===== src/rtl/viterbi_pkg.sv =====
// viterbi_pkg: shared K=3 rate-1/2 code constants (K, G0, G1, NUM_STATES) and the encoder FSM state encoding
package viterbi_pkg;
    localparam int K = 3;
    localparam logic [2:0] G0 = 3'b111;
    localparam logic [2:0] G1 = 3'b101;
    localparam int NUM_STATES = 4;
    typedef enum logic [1:0] {IDLE, DATA, TAIL1, TAIL2} enc_state_e;
endpackage


===== src/rtl/conv_enc_core.sv =====
// conv_enc_core: combinational trellis step; inputs state={s1,s0} and bit u, outputs next_state={u,s1} and code bits c0 (G0), c1 (G1)
module conv_enc_core
    import viterbi_pkg::*;
(
    input  logic [1:0] state,
    input  logic       u,
    output logic [1:0] next_state,
    output logic       c0,
    output logic       c1
);
    logic [K-1:0] r;
    assign r = {u, state};
    assign c0 = ^(r & G0);
    assign c1 = ^(r & G1);
    assign next_state = {u, state[1]};
endmodule


===== src/rtl/conv_encoder.sv =====
// conv_encoder: framed K=3 rate-1/2 encoder; bits in via in_valid_i/in_bit_i/in_last_i/in_ready_o, symbols out via sym_valid_o/sym_o/sym_last_o/sym_ready_i, plus busy_o and sym_cnt_o frame status
module conv_encoder
    import viterbi_pkg::*;
#(
    parameter int TAIL_EN = 1,
    parameter int CNT_W = 16
) (
    input  logic             clk_i,
    input  logic             rst_n_i,
    input  logic             in_valid_i,
    input  logic             in_bit_i,
    input  logic             in_last_i,
    output logic             in_ready_o,
    output logic             sym_valid_o,
    output logic [1:0]       sym_o,
    output logic             sym_last_o,
    input  logic             sym_ready_i,
    output logic             busy_o,
    output logic [CNT_W-1:0] sym_cnt_o
);
    enc_state_e st;
    logic [1:0] s, s_nxt;
    logic c0, c1, load_ok, tail_st, accept, tail_step, u, cons, frame_end, clr_pend;
    assign load_ok = !sym_valid_o || sym_ready_i;
    assign tail_st = (st == TAIL1) || (st == TAIL2);
    assign in_ready_o = load_ok && !tail_st;
    assign accept = in_valid_i && in_ready_o;
    assign tail_step = load_ok && tail_st;
    assign u = accept && in_bit_i;
    assign cons = sym_valid_o && sym_ready_i;
    // the symbol that closes the frame: TAIL2 with a tail, the last data bit without one
    assign frame_end = (tail_step && st == TAIL2) || (accept && in_last_i && TAIL_EN == 0);
    conv_enc_core u_core (
        .state(s),
        .u(u),
        .next_state(s_nxt),
        .c0(c0),
        .c1(c1)
    );
    always_ff @(posedge clk_i or negedge rst_n_i) begin
        if (!rst_n_i) begin
            st <= IDLE;
            s <= 2'b00;
            sym_valid_o <= 1'b0;
            sym_o <= 2'b00;
            sym_last_o <= 1'b0;
            busy_o <= 1'b0;
            sym_cnt_o <= '0;
            clr_pend <= 1'b0;
        end else begin
            if (accept || tail_step) begin
                s <= frame_end ? 2'b00 : s_nxt;
                sym_o <= {c0, c1};
                sym_valid_o <= 1'b1;
                sym_last_o <= frame_end;
            end else if (sym_ready_i) begin
                sym_valid_o <= 1'b0;
                sym_last_o <= 1'b0;
            end
            st <= accept ? (in_last_i ? (TAIL_EN != 0 ? TAIL1 : IDLE) : DATA)
                : tail_step ? (st == TAIL1 ? TAIL2 : IDLE) : st;
            busy_o <= accept || (busy_o && !(cons && sym_last_o));
            // the final count stays visible for one cycle before clearing
            clr_pend <= cons && sym_last_o;
            sym_cnt_o <= (clr_pend ? '0 : sym_cnt_o) + CNT_W'(cons);
        end
    end
endmodule


===== config.mk =====
export PLATFORM = asap7
export DESIGN_NAME = conv_encoder
export DESIGN_NICKNAME = d
export VERILOG_FILES = /design/src/rtl/viterbi_pkg.sv /design/src/rtl/conv_enc_core.sv /design/src/rtl/conv_encoder.sv
export SDC_FILE = /design/constraint.sdc
export NUM_CORES = 1
export LEC_CHECK = 0
export BUFFER_PORTS_ARGS = -buffer_cell BUFx4_ASAP7_75t_R
export CAP_MARGIN = 10
export CORE_UTILIZATION = 40
export CORNER = TC
export DETAILED_ROUTE_END_ITERATION = 12
export GPL_TIMING_DRIVEN = 0
export PLACE_DENSITY = 0.73
export SLEW_MARGIN = 10
export SYNTH_ARGS = -nofsm -noshare
export SYNTH_HDL_FRONTEND = slang
export SYNTH_SLANG_ARGS = --single-unit

===== constraint.sdc =====
# times in ps, capacitances in fF
create_clock -name clk_i -period 240 [get_ports clk_i]
set_input_delay 0 -clock clk_i [delete_from_list [all_inputs] [get_ports clk_i]]
set_output_delay 0 -clock clk_i [all_outputs]
set_load 2 [all_outputs]

# Yosys cells after proc, flatten, opt, wreduce, memory -nomap -nowiden
# Index checks and enable logic that the tools add are counted.
# W data, S select, Z words.
totals:
  reg_bits: 26
  word_cells: 39
  inputBits: 6
op_classes:
  add_sub_neg: 1
  reduce_logical: 19
  mux: 9
  n_eq_ne: 2
ops:
  columns: ["op", "count"]
  rows:
  - ["$add A16 B1 Y16", 1]
  - ["$mux W16", 1]
  - ["$mux W2", 5]
  - ["$logic_and A1 B1 Y1", 8]
  - ["$reduce_xor A3 Y1", 2]
  - ["$eq A2 B2 Y1 const B", 2]
  - ["$logic_or A1 B1 Y1", 4]
  - ["$reduce_bool A2 Y1", 2]
  - ["$logic_not A1 Y1", 3]
  - ["$mux W1", 3]

# Logic depth before layout (Yosys ltp)
# Gate-level depths: netlist (run 1).
logic_depth:
  depth_word: 7
  ltp_mapped: 5
  ltp_nobuf: 4

# Hierarchy
# A second synthesis (run 1) with hierarchy kept.
hier_totals:
  cells_unflattened: 150
  area_unflattened_um2: 21.083
by_module_without_submodules:
  columns: ["module", "seq_area_each_um2", "area_per_inst_um2", "cells_each", "n_inst"]
  rows:
  - ["conv_encoder", 9.856, 20.602, 146, 1]
  - ["conv_enc_core", 0.000, 0.481, 4, 1]

# Worst setup path before layout (run 1)
# Ideal clock, no wire load.
synth_path:
  kind: "register to register"
  startpoint: "register clr_pend"
  endpoint: "register sym_cnt_o[9]"
  setup_slack_ps: -9.2
  path_stages_with_launch: 5
  period_less_slack_ps: 249.2
  required_ps: 214.9
  n_path_buf: 0
  setup_ps: 25.1
  arrival_time_ps: 224.1
  cell_sequence: "DFFASRHQNx1 INVx2 OR4x2 OR5x1 XNOR2x1"
synth_between:
  elab_chain_len: 2
synth_lines:
  columns: ["element", "line_no", "rtl"]
  rows:
  - ["start: declaration", "conv_encoder.sv:23", "logic c0, c1, load_ok, tail_st, accept, tail_step, u, cons, frame_end, clr_pend;"]
  - ["start signal: assignment", "conv_encoder.sv:64", "clr_pend <= cons && sym_last_o;"]
  - ["$mux W16", "conv_encoder.sv:65", "sym_cnt_o <= (clr_pend ? '0 : sym_cnt_o) + CNT_W'(cons);"]
  - ["$add A16 B1 Y16", "conv_encoder.sv:65", null]
  - ["end signal: assignment", "conv_encoder.sv:65", null]
  - ["end: declaration", "conv_encoder.sv:19", "output logic [CNT_W-1:0] sym_cnt_o"]
# No other way between the ends.
# A chain may end at the register's enable or synchronous reset.

# Final worst setup path (run 1)
layout_path:
  startpoint: "register sym_cnt_o[8]"
  endpoint: "register sym_cnt_o[14]"
layout_between:
  elab_chain_len: 2
layout_lines:
  columns: ["element", "line_no"]
  rows:
  - ["$mux W16", "conv_encoder.sv:65"]
  - ["$add A16 B1 Y16", "conv_encoder.sv:65"]
# No other way between the ends.

==> results.yml, run 1 <==
power_and_ir_drop:
  power_leakage_uw: 0.0231
  ir_drop_uv: 3230
  total_power_uw: 476
  p_per_area_mw_per_mm2: 16900
grt:
  grt_pass1_vias: 1373
  overflow: 0
  grt_use_total_pct: 5.38
  grt_first_pass_wirelength_um: 593
  grt_max_degree: 27
placement:
  post_dp_cell_area_um2: 26.0
  dp_cells: 246
  hpwlAfterDp_um: 255
  port_buffers: 27
  place_congestion: 0.488
finish:
  layout-drive-gt1-share_pct: 42.1
  diodes: 0
  design_area_um2: 28.2
  utilization_pct: 56.3
  fin_cells: 273
  final_nets: 229
  area_growth_pct: 36.7
min_path:
  whs_endpoint: "sym_valid_o"
  holdPathStages: 4
  hold_class: "primary input to flip-flop"
  hp-start: "in_valid_i"
logic_synthesis:
  yosysWarnings: 1
  synthCells: 142
  ys_seq_area_share_pct: 47.8
  synth_top_area_share_pct: 47.8
  synth_seq_cells: 26
  synth_top_cells_by_count: "26 x DFFASRHQNx1, 26 x INVx1, 11 x AND2x2"
  synth_cell_type_count: 26
  async_reset_ff_share_pct: 100
  synthFlopType: "DFFASRHQNx1"
  syn_area_um2: 20.6
  synth_area_leaders: "DFFASRHQNx1 48%, XNOR2x2 6.2%, INVx1 5.5%"
  synth.avg_cell_area_um2: 0.145
  yosys.area.top_type: "DFFASRHQNx1"
worst_setup_path:
  r2r_setup_slack_ps: -4
  criticalPathCategory: "flip-flop to flip-flop"
  r2r_end: "sym_cnt_o[14]"
  critPathLaunchType: "flip-flop"
  path_cells: "OR4x1 > OR5x1 > OR3x1 > XNOR2x1"
  required_ps: 271
  max_stage_delay_ps: 77
  r2r_start: "sym_cnt_o[8]"
  cp_top_family: "simple AND/OR/NAND/NOR gates"
  critPathArrivalTime_ps: 276
  crit_path_max_fanout: 5
  r2r_cells: 4
  cp_slowest_cell: "DFFASRHQNx1"
  cp.buffers_inverters: 0
  worstSetupEndpointType: "flip-flop"
routing:
  dr_total_vias: 1517
  m2_length_um: 136
  antenna_left: 0
  route.m4.wl_um: 31
  firstDrtPassIters: 2
  wirelength_um: 358
  drc_errors: 0
  wl_m3_um: 177
  via_per_inst: 5.56
  drt_iter0_drc: 51
  avgRoutedWirePerCell_um: 1.31
timing:
  slew_headroom_pct: 64.0
  rsz0062_at_grt: "yes"
  clock_skew_ps: 4.65
  fmax_mhz: 4100
  tns_ps: -8.40
  worst_slack_ps: -4.08
  drv_slew: 0
  min_period_ps: 244
  period_share_pct: 102
  setup_viol: 4
  worstMarginPinSlew_ps: 115
  hold_viol_final: 0
cts:
  cts_tree: "built"
  cts_buffers: 3
  clock-sinks: 26
  cts_max_path_buffers: 2
  clk_pin_slew_ps: 41
  clkLatencyLatePin_ps: 49
  clk_root_buffer_cell: "BUFx2"
  htreeDepth: 1
floorplanning:
  dieArea_um2: 84.2
  ios: 28
  coreArea_um2: 50.0
  fp.dieH_um: 9.18
  initial_core_util_pct: 41.2
  die_w_um: 9.18
  rows: 26
flow_run:
  cap_violations: 0
outcome:
  status: "finished with violations"
  violations: "negative setup slack"
[report_power, final]
part           leakage (uW)  internal [uW]  switching, uW
clock network      0.000205           13.2           35.6
logic                0.0188            145            103
registers           0.00410            150           28.9
[cells in the final DEF (no fill, tap or decap)]
cell / count
BUFx4: 27
INVx1: 26
DFFASRHQNx1: 26
TIEHIx1: 26
BUFx3: 15
BUFx2: 14
AND2x2: 11
OR3x1: 8
XNOR2x2: 8
OR4x1: 7
AND3x1: 7
XNOR2x1: 6
NAND2x1: 6
OA21x2: 5
OAI21x1: 4
AO21x1: 4
OR2x2: 3
OR5x1: 3
INVx2: 2
OR4x2: 2
OA211x2: 2
NOR2x1: 2
OR5x2: 1
BUFx6f: 1
AND4x1: 1
AO221x1: 1
AND3x2: 1
AOI21x1: 1
OA33x2: 1
[timing repair]
action                                  CTS  global route
pin swaps                                 4             9
gates resized for setup                   0             1
hold endpoints to repair                 33             0
hold buffers                              9             0
endpoints found under the setup margin   13            11
setup buffers                             8             7
[area by class of cell]
| cell class | instances | area [um2] |
|---|---|---|
| fill | 271 | 21.9 |
| sequential | 26 | 9.86 |
| multi-input combinational | 84 | 9.17 |
| timing repair buffer | 51 | 4.72 |
| tap | 52 | 1.52 |
| inverter | 28 | 1.25 |
| tie | 26 | 1.14 |
| buffer | 3 | 0.292 |
| clock buffer | 3 | 0.219 |
[stage by stage]
step	setup WS (ps)	hold WS [ps]
2_1_floorplan	-1.41	-21.2
3_3_place_gp	-23.1	14.7
3_5_place_dp	-23.9	14.3
4_1_cts	-2.35	0.485
5_1_grt	-12.0	0.644
6_report	-4.08	2.34
[state kept, by name, summed over array words and instances, names as in the netlist]
| name | count |
|---|---|
| st | 2 |
| s | 2 |
| sym_valid_o | 1 |
| clr_pend | 1 |
| sym_cnt_o | 16 |
| sym_o | 2 |
| sym_last_o | 1 |
| busy_o | 1 |
[how the worst max path moves through the flow]
stage	from	slack [ps]	endpoint	cells past startpoint
floorplan	clr_pend	-1	sym_cnt_o[9]	4
detailed placement	clr_pend	-24	sym_cnt_o[9]	4
global placement	clr_pend	-23	sym_cnt_o[10]	4
CTS	sym_cnt_o[4]	-2	sym_cnt_o[8]	4
global route	sym_cnt_o[8]	-12	sym_cnt_o[14]	4
finish	sym_cnt_o[8]	-4	sym_cnt_o[14]	4
[metal layers]
layer | GRT usage [%] | up-vias | share of wire (%)
M1 | - | 590 | -
M3 | 10.3 | 85 | 49
M7 | 0 | - | 0
M4 | 1.25 | 17 | 8.7
M6 | 0 | 0 | 0
M5 | 2.55 | 0 | 3.4
M2 | 12.2 | 825 | 38
[cells by family after synthesis]
family	after synthesis	share of synthesized area (%)
buffers and inverters	31	7.50
and+or+nand+nor	52	23.6
xor gates and xnor gates	14	11.3
other	1	0.212
DFF	26	47.8
AOI/OAI and AO/OA	18	9.55
[worst reg2reg max path, stage by stage (launching register included)]
cell and delay (ps):
DFFASRHQNx1 77, OR4x1 52, OR5x1 51, OR3x1 33, XNOR2x1 15
Note: power is estimated with default switching activity, not from simulation.
==> run 2: changes to the inputs <==
- CORE_ASPECT_RATIO: default -> 0.5
- CORE_UTILIZATION: 40 -> 45
- PLACE_DENSITY: 0.73 -> 0.79
==> results.yml, run 2 (same netlist as run 1, synthesis figures left out) <==
worst_setup_path:
  criticalPathCategory: "flip-flop to flip-flop"
  critPathLaunchType: "flip-flop"
  required_ps: 275
  r2r_end: "sym_cnt_o[14]"
  r2r_cells: 4
  r2r_setup_slack_ps: -2
  crit_path_max_fanout: 5
  worstSetupEndpointType: "flip-flop"
  startpoint: "sym_cnt_o[8]"
  r2r_start: "sym_cnt_o[8]"
  critPathArrivalTime_ps: 276
  cp_slowest_cell: "DFFASRHQNx1"
  path_cells: "OR4x1 > OR5x1 > OR3x1 > XNOR2x1"
  max_stage_delay_ps: 75
finish:
  fillers: 236
  largest_reg_flops: 16
  layout-drive-gt1-share_pct: 42.7
  design_area_um2: 28.0
  diodes: 0
  regMostFlops: "sym_cnt_o"
  final_common_cell: "BUFx4"
  final_nets: 232
  area_growth_pct: 36.0
  mostFrequentLayoutCells: "27 x BUFx4, 26 x INVx1, 26 x DFFASRHQNx1, 26 x TIEHIx1, 17 x BUFx3"
power_and_ir_drop:
  power_leakage_uw: 0.0240
  power.switching_uw: 173
  pwr-share-comb_pct: 51.8
  switching_share_pct: 35.8
  power_frac_clock_pct: 11.2
  ir_drop_uv: 6320
  share_seq_of_total_power_pct: 37.0
  p_int_uw: 310
  p_per_area_mw_per_mm2: 17300
timing:
  slew_headroom_pct: 63.4
  min_period_ps: 242
  period_share_pct: 101
  setup_viol: 2
  tns_ps: -1.57
  fmax_mhz: 4140
  rsz0062_at_grt: "yes"
  hold_viol_final: 0
  worst_slack_ps: -1.53
  hold_ws_ps: 4.16
  clock_skew_ps: 4.76
  drv_slew: 0
  worstMarginPinSlew_ps: 117
placement:
  hpwlAfterDp_um: 257
  place_congestion: 0.509
  port_buffers: 27
  post_dp_cell_area_um2: 25.4
routing:
  antenna_left: 0
  drt_iter0_drc: 36
  drc_errors: 0
  firstDrtPassIters: 4
  wirelength_um: 374
  via_per_inst: 5.87
  dr_total_vias: 1520
  avgRoutedWirePerCell_um: 1.44
cts:
  cts_tree: "built"
  htreeDepth: 1
  clock-sinks: 26
  cts_resized: 0
  clk_pin_slew_ps: 44
  cts_max_path_buffers: 2
  clk_root_buffer_cell: "BUFx2"
  clkLatencyLatePin_ps: 51
  cts_buffers: 3
grt:
  grt_first_pass_wirelength_um: 604
  grt_pass1_vias: 1407
  grt_use_total_pct: 6.01
  grt_max_degree: 27
  overflow: 0
outcome:
  status: "finished with violations"
  violations: "negative setup slack"
min_path:
  holdPathStages: 4
  whs_endpoint: "st[1]"
  hp-start: "in_last_i"
  hold_class: "primary input to flip-flop"
floorplanning:
  die_w_um: 11.6
  rows: 17
  coreArea_um2: 43.6
  fp.dieH_um: 6.78
  initial_core_util_pct: 47.2
  dieArea_um2: 78.5
  ios: 28
flow_run:
  cap_violations: 0
-- run 2: cell count changes in the layout (fill, tap and decap cells not counted) --
| cell | previous run | this run |
|---|---|---|
| AND3x2 | 1 | 0 |
| BUFx3 | 15 | 17 |
| BUFx6f | 1 | 2 |
| INVx3 | 0 | 1 |
| AND3x1 | 7 | 8 |
-- run 2: how the worst max path moves through the flow --
stage	endpoint	slack [ps]	cells past startpoint
5_1_grt	sym_cnt_o[14]	-8	4
2_1_floorplan	sym_cnt_o[9]	-1	4
3_5_place_dp	sym_cnt_o[9]	-24	4
4_1_cts	sym_cnt_o[14]	-3	4
3_3_place_gp	sym_cnt_o[9]	-22	4
6_report	sym_cnt_o[14]	-2	4
-- run 2: cell type report --
class	count	area (um2)	share of cell area (%)
Buffer	3	0.292	1.04
Multi-Input combinational cell	84	9.16	32.7
Sequential cell	26	9.86	35.2
Tie cell	26	1.14	4.06
Clock inverter	1	0.0729	0.260
Timing Repair Buffer	54	5.04	18.0
Tap cell	34	0.991	3.54
Inverter	28	1.25	4.47
Clock buffer	3	0.219	0.780
-- run 2: power by group through the flow --
stage,logic [uW],registers [uW],clock network [uW]
after detailed placement,212,192,0
after global routing,260,181,59.1
after global placement,209,192,0
after CTS,243,179,56.1
after floorplan,151,187,0
final,251,179,54.2
-- run 2: layer usage --
metal  track usage, %  routed length (um)
M3               12.5                 191
M2               12.7                 137
M5               2.04                  16
M4               2.19                  30
M7                  0                   0
M6                  0                   0
-- run 2: per-stage QoR --
stage / setup slack [ps] / std cells / power [uW] / util [%]
after global placement: -22.3 / 228 / 401 / 58.3
after floorplan: -1.41 / 167 / 337 / -
final: -1.53 / 259 / 484 / 64.2
after global routing: -8.32 / 259 / 501 / 64.2
after CTS: -2.65 / 249 / 478 / 62.1
after detailed placement: -23.6 / 228 / 404 / 58.3
-- run 2: critical path: cells and delay by family, from the launching register on --
family,cells,cell delay (ps)
AND/OR/NAND/NOR,3,136
flip-flops,1,75
XOR/XNOR,1,14
-- run 2: what timing repair did --
item                                    CTS  global route
endpoints found under the hold margin    35             0
endpoints found under the setup margin   13             9
setup buffers                             8            10
pin swaps                                 3             5
hold buffers                              9             0
==> run 3: changes to the inputs <==
- GPL_TIMING_DRIVEN: 0 -> default
==> results.yml, run 3 (same netlist as run 1, synthesis figures left out) <==
outcome:
  status: "finished with violations"
  violations: "negative setup slack"
grt:
  grt_max_degree: 27
  overflow: 0
  grt_use_total_pct: 6.24
  grt_pass1_vias: 1519
  grt_first_pass_wirelength_um: 639
finish:
  largest_reg_flops: 16
  utilization_pct: 64.3
  final_common_cell: "BUFx4"
  diodes: 0
  fillers: 245
  ff_latch_area_um2: 9.86
  layout-drive-gt1-share_pct: 42.7
  multi_input_area_um2: 9.16
  regMostFlops: "sym_cnt_o"
  mostFrequentLayoutCells: "27 x BUFx4, 26 x INVx1, 26 x DFFASRHQNx1, 26 x TIEHIx1, 19 x BUFx3"
  final_nets: 232
  area_growth_pct: 36.2
timing:
  slew_headroom_pct: 64.1
  drv_slew: 0
  hold_viol_final: 0
  min_period_ps: 244
  hold_ws_ps: 0.703
  worstMarginPinSlew_ps: 115
  clock_skew_ps: 5.23
  setup_viol: 2
  worst_slack_ps: -4.28
  fmax_mhz: 4090
  rsz0062_at_grt: "yes"
  period_share_pct: 102
floorplanning:
  rows: 17
  dieArea_um2: 78.5
  initial_core_util_pct: 47.2
  ios: 28
  die_w_um: 11.6
  coreArea_um2: 43.6
  fp.dieH_um: 6.78
worst_setup_path:
  crit_path_max_fanout: 4
  r2r_cells: 4
  cp_slowest_cell: "DFFASRHQNx1"
  r2r_setup_slack_ps: -4
  required_ps: 275
  cp_top_family: "simple AND/OR/NAND/NOR gates"
  path_cells: "OR5x2 > BUFx6f > OR5x1 > XNOR2x1"
  critPathLaunchType: "flip-flop"
  criticalPathCategory: "flip-flop to flip-flop"
  r2r_start: "sym_cnt_o[1]"
  max_stage_delay_ps: 70
  worstSetupEndpointType: "flip-flop"
  r2r_end: "sym_cnt_o[9]"
  critPathArrivalTime_ps: 279
  cp.buffers_inverters: 1
routing:
  wirelength_um: 371
  firstDrtPassIters: 4
  via_per_inst: 5.86
  drt_iter0_drc: 38
  dr_total_vias: 1518
  avgRoutedWirePerCell_um: 1.43
  antenna_left: 0
  drc_errors: 0
min_path:
  hold_class: "primary input to flip-flop"
  holdPathStages: 4
  whs_endpoint: "sym_valid_o"
  hp-start: "sym_ready_i"
power_and_ir_drop:
  p_per_area_mw_per_mm2: 17500
  ir_drop_uv: 5570
  power_leakage_uw: 0.0240
cts:
  clock-sinks: 26
  htreeDepth: 1
  cts_tree: "built"
  clk_root_buffer_cell: "BUFx2"
  cts_max_path_buffers: 2
  cts_buffers: 3
  cts_resized: 0
  clkLatencyLatePin_ps: 52
  clk_pin_slew_ps: 46
placement:
  place_congestion: 0.490
  hpwlAfterDp_um: 275
  port_buffers: 27
flow_run:
  cap_violations: 0
-- run 3: cell types whose count changed in the layout (fill, tap and decap cells not counted) --
cell and delta:
BUFx3 +2, BUFx2 -2
-- run 3: worst max-delay path by stage --
stage,cells past startpoint,slack [ps],startpoint,end
2_1_floorplan,4,-1,clr_pend,sym_cnt_o[9]
3_3_place_gp,4,8,sym_cnt_o[0],sym_cnt_o[4]
3_5_place_dp,4,3,sym_cnt_o[1],sym_cnt_o[12]
4_1_cts,4,-2,sym_cnt_o[1],sym_cnt_o[9]
5_1_grt,4,-8,sym_cnt_o[1],sym_cnt_o[9]
6_report,4,-4,sym_cnt_o[1],sym_cnt_o[9]
-- run 3: through the flow --
| step | TNS, ps | instance area [um2] | setup slack (ps) | power, uW | instances |
|---|---|---|---|---|---|
| after global placement | 0 | 26.5 | 7.76 | 424 | 240 |
| final | -5.11 | 28.1 | -4.28 | 492 | 259 |
| after global routing | -20.3 | 28.1 | -8.34 | 508 | 259 |
| after CTS | -1.60 | 27.8 | -1.60 | 488 | 256 |
| after floorplan | -1.41 | 21.7 | -1.41 | 337 | 167 |
| after detailed placement | 0 | 26.5 | 3.04 | 427 | 240 |
-- run 3: final cells by class --
type / instances / share of cell area, %
tie cells: 26 / 4.05
clock buffers: 3 / 0.780
repair buffers: 57 / 19.1
multi-input cells: 84 / 32.6
well taps: 34 / 3.53
flip-flops and latches: 26 / 35.1
clock inverters: 1 / 0.260
inverters: 28 / 4.47
-- run 3: worst register-to-register path, stage by stage (launching register included) --
cell and delay, ps:
DFFASRHQNx1 70, OR5x2 68, BUFx6f 24, OR5x1 51, XNOR2x1 14
-- run 3: repair_timing --
item                                    CTS  global route
hold buffers                              9             0
pin swaps                                 1             8
setup buffers                             3             3
endpoints found under the setup margin    2             7
hold endpoints to repair                 35             0
-- run 3: layer usage --
metal	up-vias	routed length (um)	global-route usage, %
M6	0	0	0
M5	0	19	1.87
M2	814	130	12.9
M1	596	-	-
M4	22	29	1.93
M7	-	0	0
M3	86	191	13.7
-- run 3: report_power, final --
| group | switching [uW] | internal (uW) |
|---|---|---|
| clock network | 40.3 | 14.8 |
| logic | 110 | 152 |
| registers | 25.5 | 150 |
| total | 176 | 317 |
